`src/rtl/dif_fft8.sv`:
```
// ============================================================================
// dif_fft8 -- pipelined 8-point radix-2 decimation-in-frequency FFT
// ----------------------------------------------------------------------------
// Takes one complete frame of eight complex samples per clock and produces
// the eight frequency bins in natural order three clocks later.  Every
// butterfly halves its results, so the output is the DFT scaled by 1/8 and
// can never overflow.
//
// Sample packing (inputs and outputs): [31:16] real, [15:0] imaginary,
// both signed Q1.15.
//
// Ports
//   clk        in   1   rising-edge clock
//   rst        in   1   asynchronous, active-high reset
//   in_valid   in   1   xn0..xn7 carry a frame this cycle
//   xn0..xn7   in   32  time samples x[0]..x[7]
//   out_valid  out  1   xk0..xk7 carry a finished frame
//   xk0..xk7   out  32  frequency bins X[0]..X[7], natural order
//
// Parameter
//   TW         cos(pi/4) in Q1.15, the magnitude used by W8^1 and W8^3
//
// Build option
//   DIF_FFT_ROUND_EN  when defined, every halving and every twiddle rescale
//                     adds half an LSB before shifting (round half up).
//                     When undefined, plain arithmetic-shift truncation.
//                     Latency and interface are the same in both builds.
// ============================================================================
module dif_fft8 #(
    parameter int TW = 23170
) (
    input  logic        clk,
    input  logic        rst,
    input  logic        in_valid,
    input  logic [31:0] xn0,
    input  logic [31:0] xn1,
    input  logic [31:0] xn2,
    input  logic [31:0] xn3,
    input  logic [31:0] xn4,
    input  logic [31:0] xn5,
    input  logic [31:0] xn6,
    input  logic [31:0] xn7,
    output logic        out_valid,
    output logic [31:0] xk0,
    output logic [31:0] xk1,
    output logic [31:0] xk2,
    output logic [31:0] xk3,
    output logic [31:0] xk4,
    output logic [31:0] xk5,
    output logic [31:0] xk6,
    output logic [31:0] xk7
);

    // Twiddle magnitude widened so the 18 x 18 product stays signed.
    localparam logic signed [35:0] TWC = 36'(TW);

    // ------------------------------------------------------------------------
    // Arithmetic helpers
    // ------------------------------------------------------------------------

    // Clamp a wide signed value into the Q1.15 range.
    function automatic logic signed [15:0] sat16(input logic signed [35:0] v);
        if (v > 36'sd32767) begin
            return 16'sh7fff;
        end else if (v < -36'sd32768) begin
            return 16'sh8000;
        end else begin
            return v[15:0];
        end
    endfunction

    // Halve a 17-bit sum or difference.  With truncation the result always
    // fits 16 bits; with rounding the difference 32767 - (-32768) would
    // round up to 32768, so the clamp keeps that single corner in range.
    function automatic logic signed [15:0] shr1(input logic [16:0] v);
        logic signed [35:0] t;
        t = {{19{v[16]}}, v};
`ifdef DIF_FFT_ROUND_EN
        t = t + 36'sd1;
`endif
        return sat16(t >>> 1);
    endfunction

    // Multiply an 18-bit signed value by cos(pi/4) and rescale by 2^-15.
    // (a+b) can reach 65534, and 65534 * 0.7071 exceeds full scale, so the
    // result is clamped.
    function automatic logic signed [15:0] mulc(input logic [17:0] v);
        logic signed [35:0] p;
        p = $signed({{18{v[17]}}, v}) * TWC;
`ifdef DIF_FFT_ROUND_EN
        p = p + 36'sd16384;
`endif
        return sat16(p >>> 15);
    endfunction

    // Rotate d = a + jb by W8^k, k = 0..3.  Returns {re, im}.
    // W8^2 = -j is an exact swap and negate; only -(-32768) needs a clamp.
    // For W8^3 the negation is taken before the rescale, so truncation of
    // the negative product rounds toward minus infinity like every other
    // shift in the datapath.
    function automatic logic [31:0] twiddle(input logic [1:0] k,
                                            input logic [15:0] a,
                                            input logic [15:0] b);
        logic [17:0]        apb;
        logic [17:0]        bma;
        logic signed [15:0] re;
        logic signed [15:0] im;
        apb = {{2{a[15]}}, a} + {{2{b[15]}}, b};
        bma = {{2{b[15]}}, b} - {{2{a[15]}}, a};
        re  = a;
        im  = b;
        case (k)
            2'd1: begin
                re = mulc(apb);
                im = mulc(bma);
            end
            2'd2: begin
                re = b;
                im = sat16(36'sd0 - $signed({{20{a[15]}}, a}));
            end
            2'd3: begin
                re = mulc(bma);
                im = mulc(18'd0 - apb);
            end
            default: begin
                re = a;
                im = b;
            end
        endcase
        return {re, im};
    endfunction

    // Radix-2 DIF butterfly on packed complex words p and q.
    // Returns {sum, rotated difference}, each a packed 32-bit complex word.
    // Sums and differences are formed at 17 bits so they never wrap.
    function automatic logic [63:0] bfly(input logic [31:0] p,
                                         input logic [31:0] q,
                                         input logic [1:0]  k);
        logic [15:0] sr;
        logic [15:0] si;
        logic [15:0] dr;
        logic [15:0] di;
        sr = shr1({p[31], p[31:16]} + {q[31], q[31:16]});
        si = shr1({p[15], p[15:0]}  + {q[15], q[15:0]});
        dr = shr1({p[31], p[31:16]} - {q[31], q[31:16]});
        di = shr1({p[15], p[15:0]}  - {q[15], q[15:0]});
        return {sr, si, twiddle(k, dr, di)};
    endfunction

    // ------------------------------------------------------------------------
    // Datapath
    // ------------------------------------------------------------------------
    logic [7:0][31:0] x;
    logic [7:0][31:0] n1;
    logic [7:0][31:0] n2;
    logic [7:0][31:0] n3;
    logic [7:0][31:0] s1;
    logic [7:0][31:0] s2;
    logic [7:0][31:0] s3;
    logic             v1;
    logic             v2;

    assign x = {xn7, xn6, xn5, xn4, xn3, xn2, xn1, xn0};

    // Stage 1 combines samples four apart; the difference of pair n is
    // rotated by W8^n and lands in slot n+4.
    for (genvar j = 0; j < 4; j++) begin : g_st1
        assign {n1[j], n1[j+4]} = bfly(x[j], x[j+4], 2'(j));
    end

    // Stage 2 works inside each half, combining slots two apart.  The
    // second pair of each half (m = 1) takes the -j rotation.
    for (genvar j = 0; j < 4; j++) begin : g_st2
        localparam int         P = (j / 2) * 4 + (j % 2);
        localparam logic [1:0] K = ((j % 2) == 1) ? 2'd2 : 2'd0;
        assign {n2[P], n2[P+2]} = bfly(s1[P], s1[P+2], K);
    end

    // Stage 3 combines neighbouring slots with no rotation.
    for (genvar j = 0; j < 4; j++) begin : g_st3
        assign {n3[2*j], n3[2*j+1]} = bfly(s2[2*j], s2[2*j+1], 2'd0);
    end

    // Stage 1 register: captures the first butterfly column whenever a new
    // frame arrives and holds otherwise.  Reset wipes any frame in flight.
    always_ff @(posedge clk or posedge rst) begin
        if (rst) begin
            v1 <= 1'b0;
            s1 <= '0;
        end else begin
            v1 <= in_valid;
            if (in_valid) begin
                s1 <= n1;
            end
        end
    end

    // Stage 2 register: advances only when stage 1 holds a live frame.
    always_ff @(posedge clk or posedge rst) begin
        if (rst) begin
            v2 <= 1'b0;
            s2 <= '0;
        end else begin
            v2 <= v1;
            if (v1) begin
                s2 <= n2;
            end
        end
    end

    // Stage 3 register doubles as the output register, so the bins stay
    // stable between frames and out_valid lines up with them exactly.
    always_ff @(posedge clk or posedge rst) begin
        if (rst) begin
            out_valid <= 1'b0;
            s3        <= '0;
        end else begin
            out_valid <= v2;
            if (v2) begin
                s3 <= n3;
            end
        end
    end

    // DIF leaves the bins in bit-reversed slot order; untangle by wiring.
    assign xk0 = s3[0];
    assign xk4 = s3[1];
    assign xk2 = s3[2];
    assign xk6 = s3[3];
    assign xk1 = s3[4];
    assign xk5 = s3[5];
    assign xk3 = s3[6];
    assign xk7 = s3[7];

endmodule

```
`config.mk`:
```
export PLATFORM = asap7
export DESIGN_NAME = dif_fft8
export DESIGN_NICKNAME = d
export VERILOG_FILES = /design/src/rtl/dif_fft8.sv
export SDC_FILE = /design/constraint.sdc
export NUM_CORES = 2
export LEC_CHECK = 0
export ABC_AREA = 1
export BUFFER_PORTS_ARGS = -buffer_cell BUFx3_ASAP7_75t_R
export CORE_MARGIN = 1.5
export CORE_UTILIZATION = 61
export CORNER = WC
export CTS_CLUSTER_DIAMETER = 15
export CTS_CLUSTER_SIZE = 12
export DETAILED_ROUTE_END_ITERATION = 6
export PLACE_DENSITY_LB_ADDON = 0.08
export SETUP_SLACK_MARGIN = 30.0
export SLEW_MARGIN = 20
export SYNTH_ARGS = -nofsm -noshare
export SYNTH_HDL_FRONTEND = slang
export SYNTH_SLANG_ARGS = --single-unit
export TNS_END_PERCENT = 10
```
`constraint.sdc`:
```
# times in ps, capacitances in fF
create_clock -name clk -period 6360 [get_ports clk]
set_input_delay 1272 -clock clk [delete_from_list [all_inputs] [get_ports clk]]
set_output_delay 1272 -clock clk [all_outputs]
set_load 3 [all_outputs]
```
==> key figures <==
Drt
  • Vias per inst: 7.393
  • Post-DR wirelength/cell: 2.545 um
  • Post-DRT Antenna Nets: 0
  • Drt first-iter violations: 1870
  • Post-Route WL: 27340 um
  • First drt pass iteration count: 6
  • Drt drc: 0
  • Via count: 79.42k

Setup path
  • End of the worst register-to-register path: s2[224]$_DFFE_PP0P_
  • Crit Path Max Fanout: 39
  • CP endpoint: s1[238]$_DFFE_PP0P_
  • CP max stage cell: OAI21x1
  • R2R depth: 29
  • Worst Path Arrival: 3346 ps
  • Crit path largest cell delay: 114 ps
  • Critical Path Sink Type: flip-flop
  • CP Data Required Time: 6446 ps
  • Setup CP Type: in2reg
  • Reg2reg start: s1[240]$_DFFE_PP0P_
  • Startpoint Class: input port
  • CP startpoint: xn7[28]
  • Most Frequent Cell on Critical Path: INVx1
  • R2R Setup Slk: 5021 ps

Floorplan
  • Core region area: 1831 um^2
  • Die H: 45.94 um
  • Row count: 158
  • Die W: 45.94 um
  • Initial Util: 61.43%
  • Io pins: 516
  • Die area: 2111 um^2

STA
  • Final Hold Fails: 0
  • # setup viols final: 0
  • RSZ-0062 raised after global routing: false
  • Post-Route Setup TNS: 0 ps
  • Worst-Margin Slew: 269.5 ps
  • Maximum clock rate: 0.3068 GHz
  • Fin crit share: 51.25%
  • Slew headroom: 15.78%
  • Clk_skew: 16.40 ps
  • Post-layout minimum cycle time: 3260 ps
  • Max-slew violations: 0

CTS
  • Hold_buf cts: 0
  • TritonCTS Buffers: 75
  • Post-cts repair resize count: 0
  • Clock Pin Slew Worst Setup and Hold Paths: 17 ps
  • CTS tree: done
  • Setup bufs post-CTS: 0
  • Clock Tree Buf Depth: 3
  • Root buf cell: BUFx16f
  • Worst-Skew Late Latency: 134 ps
  • Clock Sinks: 771
  • H-tree Lvls: 3

Global route
  • Vias in the first global route: 71.26k
  • Total GRT Usage: 15.36%
  • Gr ovfl total: 0
  • Global-route wire length before repair: 40910 um
  • Pin count of the biggest net entering global routing: 85

Synth
  • Synthesized cell area: 1125 um^2
  • Distinct cells, synth: 44
  • Mapped Cells: 9124
  • Post-synth ARST share: 100.0%
  • Avg Synthesized Cell Area: 0.1233 um^2
  • Ys Warns: 1
  • Primary FF master, synth: DFFASRHQNx1
  • Synthesized flop and latch total: 771
  • Seq/Total Area, Yosys: 25.98%

Finish
  • Reg area: 292.3 um^2
  • Share of layout cells above drive strength 1: 24.20%
  • Diode count: 0
  • Fillcell total: 9959
  • Nets: 11.20k
  • Multi-input logic area: 730.2 um^2
  • Most frequent cells in the layout: INVx1, NOR2x1, AO21x1, DFFASRHQNx1, TIEHIx1
  • Most common cell after layout, fill and taps aside: INVx1
  • Area grow syn2layout: 10.55%

Min path
  • Hold Path Class: reg2reg
  • Hold Crit Depth: 1

Status
  • Status: finished clean

Placed design
  • Post-DP HPWL: 23150 um
  • IO Port Bufs: 515
  • GPL Wtd Cong: 0.6430

Run
  • Max-cap violation count: 0
## metal layers
layer	track usage (%)	vias to the layer above	wire [um]	part of all wire, %
M1	-	28580	-	-
M2	36.15	45170	9291	34
M3	31.36	5178	13480	49
M4	4.016	495	3480	13
M5	3.802	2	1086	4.0
M6	0	0	2	0.0073
M7	0	-	0	0
## registers in the layout, indices dropped and copies added (netlist names)
signal and count:
xk5 32, xk0 32, s1 256, xk1 32, v1 1, xk3 32, out_valid 1, xk4 32
v2 1, s2 256, xk7 32, xk6 32, xk2 32
## synth_stat cells, types with 2 or more instances
| library cell | number | area share (%) |
|---|---|---|
| AND2x2 | 393 | 3.1 |
| AND2x4 | 2 | 0.026 |
| AND3x1 | 107 | 0.83 |
| AND4x1 | 3 | 0.027 |
| AO21x1 | 872 | 6.8 |
| AO221x1 | 31 | 0.40 |
| AO22x1 | 99 | 1.2 |
| AOI211x1 | 6 | 0.093 |
| AOI21x1 | 270 | 2.8 |
| AOI221x1 | 7 | 0.13 |
| AOI22x1 | 44 | 0.57 |
| BUFx2 | 220 | 1.4 |
| BUFx3 | 3 | 0.023 |
| BUFx6f | 4 | 0.052 |
| DFFASRHQNx1 | 771 | 26 |
| FAx1 | 599 | 11 |
| INVx1 | 1904 | 7.4 |
| INVx2 | 35 | 0.18 |
| INVx3 | 2 | 0.013 |
| MAJx2 | 111 | 1.3 |
| NAND2x1 | 524 | 4.1 |
| NAND2x2 | 29 | 0.38 |
| NAND3x1 | 63 | 0.90 |
| NOR2x1 | 1214 | 9.4 |
| NOR2x2 | 11 | 0.14 |
| NOR3x1 | 20 | 0.29 |
| OA211x2 | 18 | 0.19 |
| OA21x2 | 222 | 2.0 |
| OA22x2 | 62 | 0.80 |
| OAI21x1 | 342 | 3.5 |
| OAI22x1 | 103 | 1.3 |
| OR2x2 | 53 | 0.41 |
| OR3x1 | 91 | 0.71 |
| OR4x1 | 2 | 0.018 |
| XNOR2x1 | 3 | 0.047 |
| XNOR2x2 | 212 | 3.0 |
| XOR2x2 | 665 | 9.5 |
## worst min path at each step
stage	from	end	slack [ps]
6_report	xk3[21]$_DFFE_PP0P_	xk3[21]$_DFFE_PP0P_	82
5_1_grt	xk7[25]$_DFFE_PP0P_	xk7[25]$_DFFE_PP0P_	85
4_1_cts	xk3[19]$_DFFE_PP0P_	xk3[19]$_DFFE_PP0P_	82
3_5_place_dp	xk3[19]$_DFFE_PP0P_	xk3[19]$_DFFE_PP0P_	82
3_3_place_gp	xk3[19]$_DFFE_PP0P_	xk3[19]$_DFFE_PP0P_	82
2_1_floorplan	xk2[21]$_DFFE_PP0P_	xk2[21]$_DFFE_PP0P_	78
## stage by stage
step / instance area [um^2] / hold WS (ps) / cells / worst slack, ps / utilization, %
floorplan: 1159 / 77.99 / 9894 / 1285 / -
global placement: 1204 / 81.71 / 10630 / 3040 / 65.75
detailed placement: 1205 / 81.96 / 10640 / 3002 / 65.79
CTS: 1239 / 82.25 / 10730 / 3142 / 67.65
global route: 1244 / 84.73 / 10740 / 3024 / 67.91
finish: 1244 / 82.30 / 10740 / 3101 / 67.91
## cell type report
type / instances / area share, %
clock inverters: 7 / 0.1407
well taps: 396 / 0.9285
clock buffers: 77 / 2.603
flip-flops and latches: 771 / 23.50
tie cells: 771 / 2.712
inverters: 1941 / 6.886
multi-input cells: 6183 / 58.71
repair buffers: 597 / 4.516
## critical path: cells and delay by family
kind	cells	cell delay [ps]
buffers and inverters	13	507
AND/OR/NAND/NOR	13	435
AO/OA/AOI/OAI	9	421
adder cells (fa/ha/maj)	5	414
XOR/XNOR	4	271
## kinds of logic after synthesis
logic type                 count (synthesis)  share of synthesized area (%)
other                                      1                       0.003888
and+or+nand+nor                         2513                          20.32
buffers and inverters                   2169                          9.109
DFF                                      771                          25.98
AOI/OAI and AO/OA                       2080                          19.87
xor gates and xnor gates                 880                          12.55
adders and majority gates                710                          12.16
Power is left out: the tool's default activity adds up to more than one toggle a clock period on the data nets, which glitch-free logic cannot reach.
